<file path="src/rtl/imem_loader.sv">
// Boot loader: unpacks a framed little-endian byte stream into 32-bit instruction words and holds the core in reset until the image is complete.
// Optional checksum byte and XOR accumulator are enabled by defining IMEM_LOADER_CHECKSUM_EN.
module imem_loader #(
  parameter int ADDR_WIDTH = 8,
  parameter int DEPTH      = 256
) (
  input  logic                  clk,
  input  logic                  rst,
  input  logic                  start,
  input  logic                  in_valid,
  input  logic [7:0]            in_byte,
  output logic                  in_ready,
  output logic                  mem_we,
  output logic [ADDR_WIDTH-1:0] mem_addr,
  output logic [31:0]           mem_wdata,
  output logic                  core_rst,
  output logic                  busy,
  output logic                  done,
  output logic                  err
);

  typedef enum logic [2:0] {
    S_IDLE,
    S_LEN_LO,
    S_LEN_HI,
    S_DATA,
`ifdef IMEM_LOADER_CHECKSUM_EN
    S_CHK,
`endif
    S_DONE,
    S_ERR
  } state_e;

  // State entered once the payload has been fully consumed.
`ifdef IMEM_LOADER_CHECKSUM_EN
  localparam state_e S_FRAME_END = S_CHK;
`else
  localparam state_e S_FRAME_END = S_DONE;
`endif

  localparam logic [16:0] DEPTH_L = 17'(DEPTH);

  state_e                  state_q, state_d;
  logic [7:0]              len_lo_q, len_lo_d;
  logic [15:0]             len_q, len_d;
  logic [15:0]             word_cnt_q, word_cnt_d;
  logic [1:0]              lane_q, lane_d;
  logic [23:0]             asm_q, asm_d;
  logic                    mem_we_q, mem_we_d;
  logic [ADDR_WIDTH-1:0]   mem_addr_q, mem_addr_d;
  logic [31:0]             mem_wdata_q, mem_wdata_d;
`ifdef IMEM_LOADER_CHECKSUM_EN
  logic [7:0]              chk_q, chk_d;
`endif
  logic                    accept;
  logic [15:0]             len_in;

  always_comb begin
    in_ready = 1'b0;
    case (state_q)
      S_LEN_LO, S_LEN_HI, S_DATA: in_ready = 1'b1;
`ifdef IMEM_LOADER_CHECKSUM_EN
      S_CHK:                      in_ready = 1'b1;
`endif
      default:                    in_ready = 1'b0;
    endcase
  end

  assign accept = in_valid && in_ready;
  assign len_in = {in_byte, len_lo_q};

  // NOTE: every *_d gets a default before the case so no path leaves it unassigned and no latch is inferred.
  always_comb begin
    state_d     = state_q;
    len_lo_d    = len_lo_q;
    len_d       = len_q;
    word_cnt_d  = word_cnt_q;
    lane_d      = lane_q;
    asm_d       = asm_q;
    mem_we_d    = 1'b0;
    mem_addr_d  = mem_addr_q;
    mem_wdata_d = mem_wdata_q;
`ifdef IMEM_LOADER_CHECKSUM_EN
    chk_d       = chk_q;
`endif

    case (state_q)
      S_IDLE, S_DONE, S_ERR: begin
        if (start) begin
          state_d    = S_LEN_LO;
          word_cnt_d = '0;
          lane_d     = '0;
          asm_d      = '0;
`ifdef IMEM_LOADER_CHECKSUM_EN
          chk_d      = '0;
`endif
        end
      end

      S_LEN_LO: begin
        if (accept) begin
          len_lo_d = in_byte;
          state_d  = S_LEN_HI;
        end
      end

      S_LEN_HI: begin
        if (accept) begin
          len_d = len_in;
          if ({1'b0, len_in} > DEPTH_L) begin
            state_d = S_ERR;
          end else if (len_in == 16'd0) begin
            state_d = S_FRAME_END;
          end else begin
            state_d = S_DATA;
          end
        end
      end

      S_DATA: begin
        if (accept) begin
`ifdef IMEM_LOADER_CHECKSUM_EN
          chk_d  = chk_q ^ in_byte;
`endif
          lane_d = lane_q + 2'd1;
          if (lane_q == 2'd3) begin
            // Earlier bytes sit in asm_q[23:0] in arrival order, low byte at the bottom.
            mem_we_d    = 1'b1;
            mem_addr_d  = ADDR_WIDTH'(word_cnt_q);
            mem_wdata_d = {in_byte, asm_q};
            word_cnt_d  = word_cnt_q + 16'd1;
            if (word_cnt_q + 16'd1 == len_q) begin
              state_d = S_FRAME_END;
            end
          end else begin
            asm_d = {in_byte, asm_q[23:8]};
          end
        end
      end

`ifdef IMEM_LOADER_CHECKSUM_EN
      S_CHK: begin
        if (accept) begin
          state_d = (in_byte == chk_q) ? S_DONE : S_ERR;
        end
      end
`endif

      default: state_d = S_IDLE;
    endcase
  end

  // NOTE: all state, including the datapath registers, is reset so the outputs are defined from the first cycle.
  always_ff @(posedge clk) begin
    if (rst) begin
      state_q     <= S_IDLE;
      len_lo_q    <= '0;
      len_q       <= '0;
      word_cnt_q  <= '0;
      lane_q      <= '0;
      asm_q       <= '0;
      mem_we_q    <= 1'b0;
      mem_addr_q  <= '0;
      mem_wdata_q <= '0;
`ifdef IMEM_LOADER_CHECKSUM_EN
      chk_q       <= '0;
`endif
    end else begin
      // NOTE: non-blocking assignments so every flop samples the pre-edge values.
      state_q     <= state_d;
      len_lo_q    <= len_lo_d;
      len_q       <= len_d;
      word_cnt_q  <= word_cnt_d;
      lane_q      <= lane_d;
      asm_q       <= asm_d;
      mem_we_q    <= mem_we_d;
      mem_addr_q  <= mem_addr_d;
      mem_wdata_q <= mem_wdata_d;
`ifdef IMEM_LOADER_CHECKSUM_EN
      chk_q       <= chk_d;
`endif
    end
  end

  assign mem_we    = mem_we_q;
  assign mem_addr  = mem_addr_q;
  assign mem_wdata = mem_wdata_q;
  assign busy      = in_ready;
  assign done      = (state_q == S_DONE);
  assign err       = (state_q == S_ERR);
  assign core_rst  = (state_q != S_DONE);

endmodule

</file>
<file path="config.mk">
export PLATFORM = asap7
export DESIGN_NAME = imem_loader
export DESIGN_NICKNAME = d
export VERILOG_FILES = /design/src/rtl/imem_loader.sv
export SDC_FILE = /design/constraint.sdc
export NUM_CORES = 1
export LEC_CHECK = 0
export ABC_CLOCK_PERIOD_IN_PS = 230
export BUFFER_PORTS_ARGS = -buffer_cell BUFx2_ASAP7_75t_R
export CAP_MARGIN = 40
export CORE_MARGIN = 1
export CORE_UTILIZATION = 54
export CORNER = BC
export DETAILED_ROUTE_END_ITERATION = 10
export GPL_TIMING_DRIVEN = 0
export PLACE_DENSITY = 0.78
export REMOVE_ABC_BUFFERS = 1
export SLEW_MARGIN = 10
export SYNTH_ARGS = -nofsm -noshare
export SYNTH_HDL_FRONTEND = slang
export SYNTH_SLANG_ARGS = --single-unit
</file>
<file path="constraint.sdc">
# times in ps, capacitances in fF
create_clock -name clk -period 230 [get_ports clk]
set_input_delay 23 -clock clk [delete_from_list [all_inputs] [get_ports clk]]
set_output_delay 23 -clock clk [all_outputs]
set_load 3 [all_outputs]
</file>
Word level (Yosys, flattened, before mapping) --
Index checks and enable logic that the tools add are counted.
Cells by class: magnitude comparators 1, add/sub/neg operators 2, reductions and logical operators 14, eq/ne operators 15, bitwise operators 2, muxes and demuxes 22
Operators by type and width (count):
- $mux W24 | 3
- $mux W16 | 3
- $pmux W24 S2 | 1
- $pmux W16 S2 | 1
- $mux W3 | 8
- $add A16 B1 Y16 const B | 1
- $eq A16 B16 Y1 | 1
- $gt A16 B9 Y1 const B | 1
- $logic_not A16 Y1 | 1
- $ne A2 B2 Y1 const B | 7
- $pmux W3 S4 | 1
- $reduce_or A3 Y1 | 3
- $reduce_and A4 Y1 | 2
- $eq A3 B2 Y1 const B | 2
- $eq A3 B3 Y1 const B | 2
- $reduce_and A3 Y1 | 2
- $reduce_and A6 Y1 | 1
- $mux W2 | 2
- $pmux W2 S2 | 1
- $reduce_and A2 Y1 | 2
- $eq A3 B1 Y1 const B | 1
- $logic_not A3 Y1 | 1
- $ne A3 B3 Y1 const B | 1
- $add A2 B1 Y2 const B | 1
- other kinds (5) | 7
Storage, ports and cells: flip-flop bits (word level) 110, input port bits 12

Depth between registers and ports, before layout --
Gate-level depths: netlist of run 1.
depth in word-level cells 6, gate-level depth with buffers 9, gate-level depth less buffers 7

Worst setup path before layout of run 1 --
No wires, ideal clock.
path type reg-to-reg, start point reg word_cnt_q[1], end point reg state_q[2], data arrival time 245.5 ps, cell stages (with the launch flop) 9, period minus slack after synthesis 260.5 ps, path buffers 1, setup time 15.0 ps, slack -30.5 ps, path through DFFHQNx1 OR4x2 BUFx6f NOR2x1 XNOR2x2 OR5x1 NOR3x2 AO21x2 AO21x2
Between the ends: cells in the longest elaborated chain, start to end 4
RTL lines:
- start, declared | RTL line 46 | logic [15:0] word_cnt_q, word_cnt_d;
- start signal, assigned | RTL line 173 | word_cnt_q <= word_cnt_d;
- $add A16 B1 Y16 | RTL line 132 | if (word_cnt_q + 16'd1 == len_q) begin
- $eq A16 B16 Y1 | RTL line 132
- $ne A2 B2 Y1 (no source line)
- $reduce_and A6 Y1 (no source line)
- end signal, assigned | RTL line 170 | state_q <= state_d;
- end, declared | RTL line 43 | state_e state_q, state_d;
No other way between the ends. A chain may end at the register's enable or synchronous reset.

Worst setup path in the final report of run 1 --
start point reg word_cnt_q[2], end point reg state_q[2]
Same word-level chain as after synthesis.

==> results of run 1 <==
[layer usage]
metal,global-route usage,up-vias
M1,-,2079
M7,0,-
M5,0.0210,0
M2,0.199,2812
M3,0.182,257
M6,0,0
M4,0.0336,43
[worst max-delay path, cell delays in order (launching register included)]
cell and delay, ps:
DFFHQNx2 46, OR4x2 43, BUFx6f 18, OR3x2 30, AND3x1 16, OR5x1 41, NOR3x2 12, AO21x2 20
AO21x2 15
[worst min path at each step]
stage	start	end	slack, ps	cells past startpoint
after CTS	rst	word_cnt_q[0]$_SDFFE_PP0P_	3	3
after global placement	rst	word_cnt_q[0]$_SDFFE_PP0P_	45	2
after global routing	in_byte[0]	len_q[8]$_SDFFE_PP0P_	1	3
after detailed placement	rst	word_cnt_q[0]$_SDFFE_PP0P_	46	2
after floorplan	rst	word_cnt_q[0]$_SDFFE_PP0P_	19	1
final	in_byte[0]	mem_wdata[24]$_SDFFE_PP0P_	4	3
[timing repair]
item | 4_1_cts | 5_1_grt
setup buffers | 23 | 8
endpoints found under the setup margin | 85 | 23
gates resized for setup | 18 | 4
pin swaps | 12 | 8
endpoints found under the hold margin | 33 | 0
gates cloned | 1 | 0
hold buffers | 9 | 0
[per-stage QoR]
step                setup WS (ps)  utilization  hold WS [ps]  TNS [ps]
global route                -22.5        0.637          1.35     -54.3
finish                      -20.4        0.637          4.16     -43.2
CTS                         -16.8        0.631          2.93     -38.2
detailed placement          -78.2        0.587          46.5     -2457
floorplan                   -79.1            -          19.3     -4014
global placement             -125        0.577          45.1     -8985
[final cells by class]
class / count / share of cell area
multi-input cells: 340 / 0.428
flip-flops and latches: 110 / 0.369
repair buffers: 102 / 0.103
inverters: 81 / 0.0412
well taps: 86 / 0.0287
clock inverters: 7 / 0.0197
clock buffers: 9 / 0.0105
[Yosys cell counts (all sizes together) (9+ instances only)]
cell type / number / area, sq um
DFFHQN: 110 / 32.1
INV: 81 / 3.56
NAND2: 72 / 6.30
OA211: 65 / 7.58
BUF: 42 / 3.53
AND2: 31 / 2.71
OAI22: 25 / 3.65
AO21: 18 / 1.60
OR3: 17 / 1.56
XNOR2: 14 / 2.26
OR4: 12 / 1.25
AND3: 10 / 0.875
NOR2: 10 / 0.875
OAI21: 9 / 1.05
OR2: 9 / 0.787
[sequential cells by signal, indices dropped and copies added, names as in the netlist]
signal / count
state_q: 3
lane_q: 2
len_q: 16
len_lo_q: 8
asm_q: 24
word_cnt_q: 16
mem_addr: 8
mem_we: 1
mem_wdata: 32
[cells by family (layout without fill, tap and decap cells)]
| logic type | Yosys count | after routing | share of synthesized area |
|---|---|---|---|
| buffers and inverters | 123 | 199 | 0.0931 |
| flip-flops | 110 | 110 | 0.422 |
| AO/OA/AOI/OAI | 142 | 142 | 0.225 |
| AND/OR/NAND/NOR | 177 | 178 | 0.218 |
| XOR/XNOR | 20 | 20 | 0.0423 |
[power groups by stage]
stage	Clock [mW]	Combinational [mW]	Sequential, mW
after floorplan	0	0.184	0.807
after global placement	0	0.215	0.810
after detailed placement	0	0.221	0.811
after CTS	0.420	0.246	0.774
after global routing	0.440	0.262	0.776
final	0.417	0.251	0.775
[cell usage in the layout (no fill, tap or decap), types with 3 or more instances in the layout]
cell      synthesis  routed
OA211x2          65      65
AO32x1            6       6
BUFx3             1      29
AND4x1            7       7
OR2x2             9       9
BUFx2            34      66
AND2x2           31      30
OAI22x1          25      25
AND3x1           10       9
OR3x1            12      11
OR4x1            10      10
DFFHQNx2          0      11
OA21x2            8       8
NAND2x1          72      71
AO21x2            2       3
XOR2x2            6       6
XNOR2x2          13      13
AO21x1           16      15
NOR2x1           10       8
INVx1            80      78
BUFx4             0       9
OR3x2             5       6
DFFHQNx1        110      99
OR5x1             3       3
OAI21x1           9       9
AOI21x1           4       4
==> results.py, run 1 <==
metrics = {
    "grt": {
        "grt_pass1_vias": 4725,
        "grt_start_max_net_pins": 52,
        "grt_pass1_wl_um": 2260,
        "grt_overflow": 0,
        "track_usage": 0.0891,
    },
    "clock_tree": {
        "cts-root-buf": "BUFx4",
        "numCtsBuffers": 9,
        "clk_pin_slew_ps": 27,
        "clkSinkCount": 110,
        "clockBufferDepth": 2,
        "cts_tree": "built",
        "worstSkewPairLatency_ps": 53,
        "cts_max_level": 3,
    },
    "floorplanning": {
        "core_area_sq_um": 137,
        "ios": 58,
        "die_x_um": 13.9,
        "rows": 43,
        "initial_utilization": 0.554,
        "die_area_sq_um": 192,
        "fp.dieH_um": 13.9,
    },
    "route": {
        "drt_drc_violations_left": 0,
        "wl_per_cell_um": 1.92,
        "detail-route-antenna-nets": 0,
        "top_layer_used": "M5",
        "drt_iter0_drc": 81,
        "vias": 5191,
        "drt_wl_total_um": 1410,
        "m4WireLength_um": 117,
        "vias_per_cell": 7.06,
        "firstDrtPassIters": 4,
        "wl_m3_um": 714,
        "wl_m2_um": 542,
    },
    "cells_and_area": {
        "multiInputGateArea_sq_um": 37.4,
        "syn2layout_area_growth_pct": 14.9,
        "nFillCells": 660,
        "antenna-diode-count": 0,
        "final_cells": 735,
        "num-nets-final": 656,
        "final-seq-area_sq_um": 32.2,
        "drive_gt1_frac": 0.441,
        "design_area_sq_um": 87.5,
    },
    "timing": {
        "setup_violations": 3,
        "fmax_mhz": 3990,
        "relSlewSlack": 0.612,
        "finalHoldViolCount": 0,
        "drv_slew": 0,
        "finalWorstSetupSlack_ps": -20.4,
        "tightest_slew_ps": 124,
        "post-route-period-util": 1.09,
        "skew_ps": 4.97,
        "min_period_ps": 250,
        "rsz0062_at_grt": "yes",
    },
    "power_and_ir_drop": {
        "peakVddDrop_uv": 7280,
        "p_int_mw": 0.998,
        "p_sw_mw": 0.444,
        "pwr-share-comb": 0.174,
        "clkPwrFrac": 0.289,
        "p_leak_nw": 61.7,
        "swShare": 0.308,
        "finalPower_mw": 1.44,
        "seqPwrFrac": 0.537,
        "power_density_mw_per_mm2": 16500,
    },
    "outcome": {
        "violations": "negative setup slack",
        "status": "finished with violations",
    },
    "synthesis": {
        "yosysWarnings": 1,
        "synth_area_sq_um": 76.1,
        "ys_types": 39,
        "synthCells": 572,
        "synth_flop_cell": "DFFHQNx1",
        "avgSynthCellArea_sq_um": 0.133,
        "async_flop_share": 0,
        "ys_seq_area_frac": 0.422,
        "ys_ff_latch": 110,
    },
    "critical_path": {
        "critPathKind": "reg -> reg",
        "arrival_ps": 296,
        "timing.critical_path.from_type": "register",
        "worstSetupEndpoint": "state_q[2]$_SDFFE_PP0P_",
        "critPathCaptureType": "register",
        "r2r-end": "state_q[2]$_SDFFE_PP0P_",
        "r2r_start": "word_cnt_q[2]$_SDFFE_PP0P_",
        "reg2reg_slack_ps": -20,
        "worstPathRequired_ps": 275,
        "rr_worst_depth": 8,
        "startpoint": "word_cnt_q[2]$_SDFFE_PP0P_",
        "path_max_fanout": 6,
    },
    "placed_design": {
        "postPlaceCellArea_sq_um": 80.7,
        "gp_congestion": 0.531,
        "place_hpwl_um": 887,
        "placedCellCount": 678,
        "io_buffers": 57,
    },
    "min_path": {
        "hold_path.class": "in -> reg",
    },
    "run": {
        "maxCapViolCount": 0,
    },
}
(Power assumes the default switching activity.)
==> run 2, diff against run 1 <==
--- a/config.mk
+++ b/config.mk
@@ -12,8 +12,7 @@
 export CORE_UTILIZATION = 54
 export CORNER = BC
 export DETAILED_ROUTE_END_ITERATION = 10
-export GPL_TIMING_DRIVEN = 0
-export PLACE_DENSITY = 0.78
+export PLACE_DENSITY_LB_ADDON = 0.2
 export REMOVE_ABC_BUFFERS = 1
 export SLEW_MARGIN = 10
 export SYNTH_ARGS = -nofsm -noshare
==> constraint.sdc (replaced) <==
# times in ps, capacitances in fF
create_clock -name clk -period 230 [get_ports clk]
set_input_delay 46 -clock clk [delete_from_list [all_inputs] [get_ports clk]]
set_output_delay 46 -clock clk [all_outputs]
set_load 3 [all_outputs]
==> results.py, run 2 (same netlist as run 1, synthesis figures left out) <==
metrics = {
    "floorplanning": {
        "initial_utilization": 0.554,
        "core_area_sq_um": 137,
        "die_x_um": 13.9,
        "rows": 43,
        "die_area_sq_um": 192,
        "ios": 58,
        "fp.dieH_um": 13.9,
    },
    "clock_tree": {
        "worstSkewPairLatency_ps": 50,
        "numCtsBuffers": 9,
        "clockBufferDepth": 2,
        "cts-root-buf": "BUFx4",
        "clk_pin_slew_ps": 23,
        "cts_tree": "built",
        "cts_max_level": 3,
        "clkSinkCount": 110,
    },
    "placed_design": {
        "gp_congestion": 0.534,
        "io_buffers": 57,
        "place_hpwl_um": 989,
    },
    "cells_and_area": {
        "antenna-diode-count": 0,
        "syn2layout_area_growth_pct": 13.4,
        "largest_reg_flops": 32,
        "drive_gt1_frac": 0.420,
        "num-nets-final": 663,
        "nFillCells": 720,
        "layout_common_cells": "DFFHQNx1, INVx1, NAND2x1, OA211x2, BUFx2",
        "layout_commonest_cell": "DFFHQNx1",
    },
    "critical_path": {
        "arrival_ps": 277,
        "path_max_fanout": 4,
        "worstPathRequired_ps": 267,
        "timing.critical_path.from_type": "register",
        "critPathCaptureType": "register",
        "critPathKind": "reg -> reg",
    },
    "run": {
        "maxCapViolCount": 0,
    },
    "timing": {
        "finalHoldViolCount": 0,
        "rsz0062_at_grt": "yes",
        "skew_ps": 3.29,
        "tightest_slew_ps": 74.7,
        "setup_violations": 3,
        "drv_slew": 0,
        "tns_ps": -19.4,
        "min_period_ps": 240,
        "finalWorstSetupSlack_ps": -9.70,
        "post-route-period-util": 1.04,
        "fmax_mhz": 4170,
        "relSlewSlack": 0.767,
    },
    "min_path": {
        "hold_path.class": "in -> reg",
    },
    "outcome": {
        "status": "finished with violations",
        "violations": "negative setup slack",
    },
    "power_and_ir_drop": {
        "peakVddDrop_uv": 6870,
        "power_density_mw_per_mm2": 16900,
        "p_leak_nw": 60.9,
        "finalPower_mw": 1.46,
    },
    "route": {
        "firstDrtPassIters": 3,
        "wl_per_cell_um": 1.84,
        "drt_wl_total_um": 1370,
        "vias_per_cell": 7.05,
        "drt_drc_violations_left": 0,
        "drt_iter0_drc": 104,
        "vias": 5216,
        "detail-route-antenna-nets": 0,
    },
    "grt": {
        "grt_pass1_wl_um": 2240,
        "grt_overflow": 0,
        "track_usage": 0.0874,
        "grt_pass1_vias": 4935,
        "grt_start_max_net_pins": 46,
    },
}
==> run 2: cell count changes in the layout (fill, tap and decap cells not counted), sizes merged <==
| cell | delta |
|---|---|
| BUF | +12 |
| INV | -2 |
| OR5 | -1 |
| CKINVDC | -4 |
==> run 2: layer usage <==
layer | wire length [um] | track usage | up-vias
M6 | 0 | 0 | 0
M4 | 113 | 0.0240 | 42
M2 | 558 | 0.199 | 2823
M5 | 36 | 0.0280 | 0
M1 | - | - | 2088
M7 | 0 | 0 | -
M3 | 656 | 0.176 | 263
==> run 2: through the flow <==
stage / hold WS (ps) / util / instance area [sq um] / setup WS [ps] / instances
final: 15.6 / 0.628 / 86.3 / -9.70 / 740
after global routing: 14.5 / 0.628 / 86.3 / -12.7 / 740
after CTS: 14.8 / 0.628 / 86.2 / -7.38 / 740
after detailed placement: 49.6 / 0.611 / 83.9 / -12.0 / 722
after global placement: 49.8 / 0.611 / 83.9 / -10.1 / 722
after floorplan: 42.3 / - / 72.6 / -79.1 / 530
==> run 2: where the power goes <==
part	leakage [nW]	total [mW]	internal [mW]	switching, mW
clock	1.60	0.436	0.201	0.234
sequential	18.1	0.771	0.751	0.0199
combinational	41.2	0.252	0.118	0.134
==> run 2: final timing paths <==
kind                         startpoint  cells after the start  slack, ps                    endpoint
max          word_cnt_q[0]$_SDFFE_PP0P_                      8        -10     state_q[0]$_SDFFE_PP0P_
min                                 rst                      2         16  word_cnt_q[0]$_SDFFE_PP0P_
max reg2reg  word_cnt_q[0]$_SDFFE_PP0P_                      8        -10     state_q[0]$_SDFFE_PP0P_
min reg2reg       asm_q[3]$_SDFFE_PP0P_                      2         50       asm_q[3]$_SDFFE_PP0P_
==> run 2: cell type report <==
class / instances / area [sq um] / share of cell area
multi-input combinational: 339 / 37.0 / 0.428
sequential: 110 / 32.1 / 0.372
timing repair buffer: 110 / 9.26 / 0.107
inverter: 81 / 3.57 / 0.0414
tap: 86 / 2.51 / 0.0291
clock buffer: 13 / 1.78 / 0.0206
clock inverter: 1 / 0.117 / 0.00135
==> run 2: timing repair <==
item	4_1_cts	5_1_grt
setup buffers	4	0
resized for setup	2	1
setup endpoints to repair	3	3
pin swaps	11	6
hold buffers	0	0
==> run 2: worst max-delay path, stage by stage (launching register included) <==
cell      delay, ps
DFFHQNx1         41
OR4x2            41
OR3x2            31
BUFx6f           15
OR4x1            24
AO21x1           16
AND5x2           24
AO21x2           21
AOI221x1         12
==> run 3, diff against run 2 <==
--- a/config.mk
+++ b/config.mk
@@ -12,7 +12,7 @@
 export CORE_UTILIZATION = 54
 export CORNER = BC
 export DETAILED_ROUTE_END_ITERATION = 10
-export PLACE_DENSITY_LB_ADDON = 0.2
+export PLACE_DENSITY = 0.78
 export REMOVE_ABC_BUFFERS = 1
 export SLEW_MARGIN = 10
 export SYNTH_ARGS = -nofsm -noshare
==> constraint.sdc (replaced) <==
# times in ps, capacitances in fF
create_clock -name clk -period 230 [get_ports clk]
set_input_delay 23 -clock clk [delete_from_list [all_inputs] [get_ports clk]]
set_output_delay 23 -clock clk [all_outputs]
set_load 3 [all_outputs]
==> results.py, run 3 (same netlist as run 1, synthesis figures left out) <==
metrics = {
    "cells_and_area": {
        "layout_commonest_cell": "DFFHQNx1",
        "num-nets-final": 668,
        "layout_common_cells": "DFFHQNx1, INVx1, NAND2x1, BUFx2, OA211x2",
        "antenna-diode-count": 0,
        "drive_gt1_frac": 0.428,
        "syn2layout_area_growth_pct": 14.9,
        "largest_reg_flops": 32,
        "final_util": 0.637,
    },
    "critical_path": {
        "path_max_fanout": 4,
        "critPathCaptureType": "register",
        "max_stage_delay_ps": 41,
        "worstSetupEndpoint": "state_q[2]$_SDFFE_PP0P_",
        "startpoint": "word_cnt_q[6]$_SDFFE_PP0P_",
        "critPathSlowestCell": "DFFHQNx1",
        "worstPathRequired_ps": 273,
        "r2r-end": "state_q[2]$_SDFFE_PP0P_",
        "critical_path.cell_chain": "OR4x2 -> BUFx6f -> OR3x2 -> AND3x1 -> OR5x1 -> NOR3x2 -> AO21x2 -> AO21x2",
        "timing.critical_path.from_type": "register",
        "arrival_ps": 279,
        "critPathKind": "reg -> reg",
        "rr_worst_depth": 8,
        "crit_top_cell": "AO21x2",
        "r2r_start": "word_cnt_q[6]$_SDFFE_PP0P_",
        "reg2reg_slack_ps": -6,
    },
    "timing": {
        "finalWorstSetupSlack_ps": -6.30,
        "skew_ps": 4.59,
        "tightest_slew_ps": 65.1,
        "relSlewSlack": 0.797,
        "finalHoldViolCount": 0,
        "setup_violations": 2,
        "post-route-period-util": 1.03,
        "fmax_mhz": 4230,
        "hold_slack_ps": 6.10,
        "rsz0062_at_grt": "yes",
        "min_period_ps": 236,
        "drv_slew": 0,
    },
    "grt": {
        "grt_pass1_wl_um": 2220,
        "grt_pass1_vias": 4866,
        "track_usage": 0.0870,
        "grt_overflow": 0,
        "grt_start_max_net_pins": 52,
    },
    "outcome": {
        "violations": "negative setup slack",
        "status": "finished with violations",
    },
    "power_and_ir_drop": {
        "power_density_mw_per_mm2": 17400,
        "finalPower_mw": 1.52,
        "peakVddDrop_uv": 8760,
        "p_leak_nw": 61.4,
    },
    "floorplanning": {
        "core_area_sq_um": 137,
        "rows": 43,
        "die_area_sq_um": 192,
        "fp.dieH_um": 13.9,
        "initial_utilization": 0.554,
        "ios": 58,
        "die_x_um": 13.9,
    },
    "route": {
        "drt_wl_total_um": 1380,
        "wl_per_cell_um": 1.84,
        "firstDrtPassIters": 4,
        "drt_drc_violations_left": 0,
        "vias": 5268,
        "drt_iter0_drc": 136,
        "vias_per_cell": 7.05,
        "detail-route-antenna-nets": 0,
    },
    "run": {
        "maxCapViolCount": 0,
    },
    "clock_tree": {
        "cts_max_level": 3,
        "numCtsBuffers": 9,
        "clkSinkCount": 110,
        "clockBufferDepth": 2,
        "cts-root-buf": "BUFx4",
        "cts_tree": "built",
        "clk_pin_slew_ps": 25,
        "worstSkewPairLatency_ps": 52,
    },
    "placed_design": {
        "io_buffers": 57,
        "place_hpwl_um": 982,
        "gp_congestion": 0.576,
    },
    "min_path": {
        "hold_path.class": "in -> reg",
    },
}
[run 3: worst min-delay path by stage]
stage               slack, ps  depth (start not counted)  startpoint                    endpoint
detailed placement         45                          2         rst  word_cnt_q[0]$_SDFFE_PP0P_
CTS                         5                          3  in_byte[0]       len_q[8]$_SDFFE_PP0P_
finish                      6                          3  in_byte[5]      len_q[13]$_SDFFE_PP0P_
global route                3                          3  in_byte[7]  mem_wdata[31]$_SDFFE_PP0P_
global placement           46                          2         rst  word_cnt_q[0]$_SDFFE_PP0P_
floorplan                  19                          1         rst  word_cnt_q[0]$_SDFFE_PP0P_
[run 3: final cells by class]
cell class,instances,area [sq um]
inverters,81,3.57
fillers,684,49.8
clock buffers,13,1.94
well taps,86,2.51
flip-flops and latches,110,32.1
repair buffers,115,9.58
multi-input cells,339,37.1
clock inverters,3,0.642
[run 3: critical path, delay by kind of cell, from the launching register on]
kind	cells	cell delay (ps)
and+or+nand+nor	5	133
DFF	1	41
AOI/OAI and AO/OA	2	35
buffers and inverters	1	17
[run 3: per-layer routing]
layer | global-route usage | vias up | wire [um]
M1 | - | 2099 | -
M2 | 0.198 | 2846 | 544
M3 | 0.176 | 280 | 679
M4 | 0.0281 | 43 | 115
M5 | 0.0220 | 0 | 36
M6 | 0 | 0 | 0
M7 | 0 | - | 0
[run 3: report_power, final]
| group | leakage, nW | internal (mW) | switching (mW) |
|---|---|---|---|
| Clock | 2.06 | 0.238 | 0.262 |
| Combinational | 41.2 | 0.118 | 0.133 |
| Sequential | 18.1 | 0.751 | 0.0212 |
[run 3: through the flow]
stage / std cells / setup TNS (ps) / worst slack (ps) / cell area [sq um]
after floorplan: 530 / -4014 / -79.1 / 72.6
after global placement: 716 / -20.6 / -10.2 / 83.4
after detailed placement: 716 / -31.8 / -13.5 / 83.4
after CTS: 744 / -10.4 / -5.53 / 87.0
after global routing: 747 / -23.2 / -10.2 / 87.5
final: 747 / -7.80 / -6.30 / 87.5
[run 3: repair_timing]
action,in CTS,in global routing
setup buffers,2,3
resized for setup,2,2
hold buffers,10,0
pin swaps,1,1
setup endpoints to repair,3,5
hold endpoints to repair,34,0
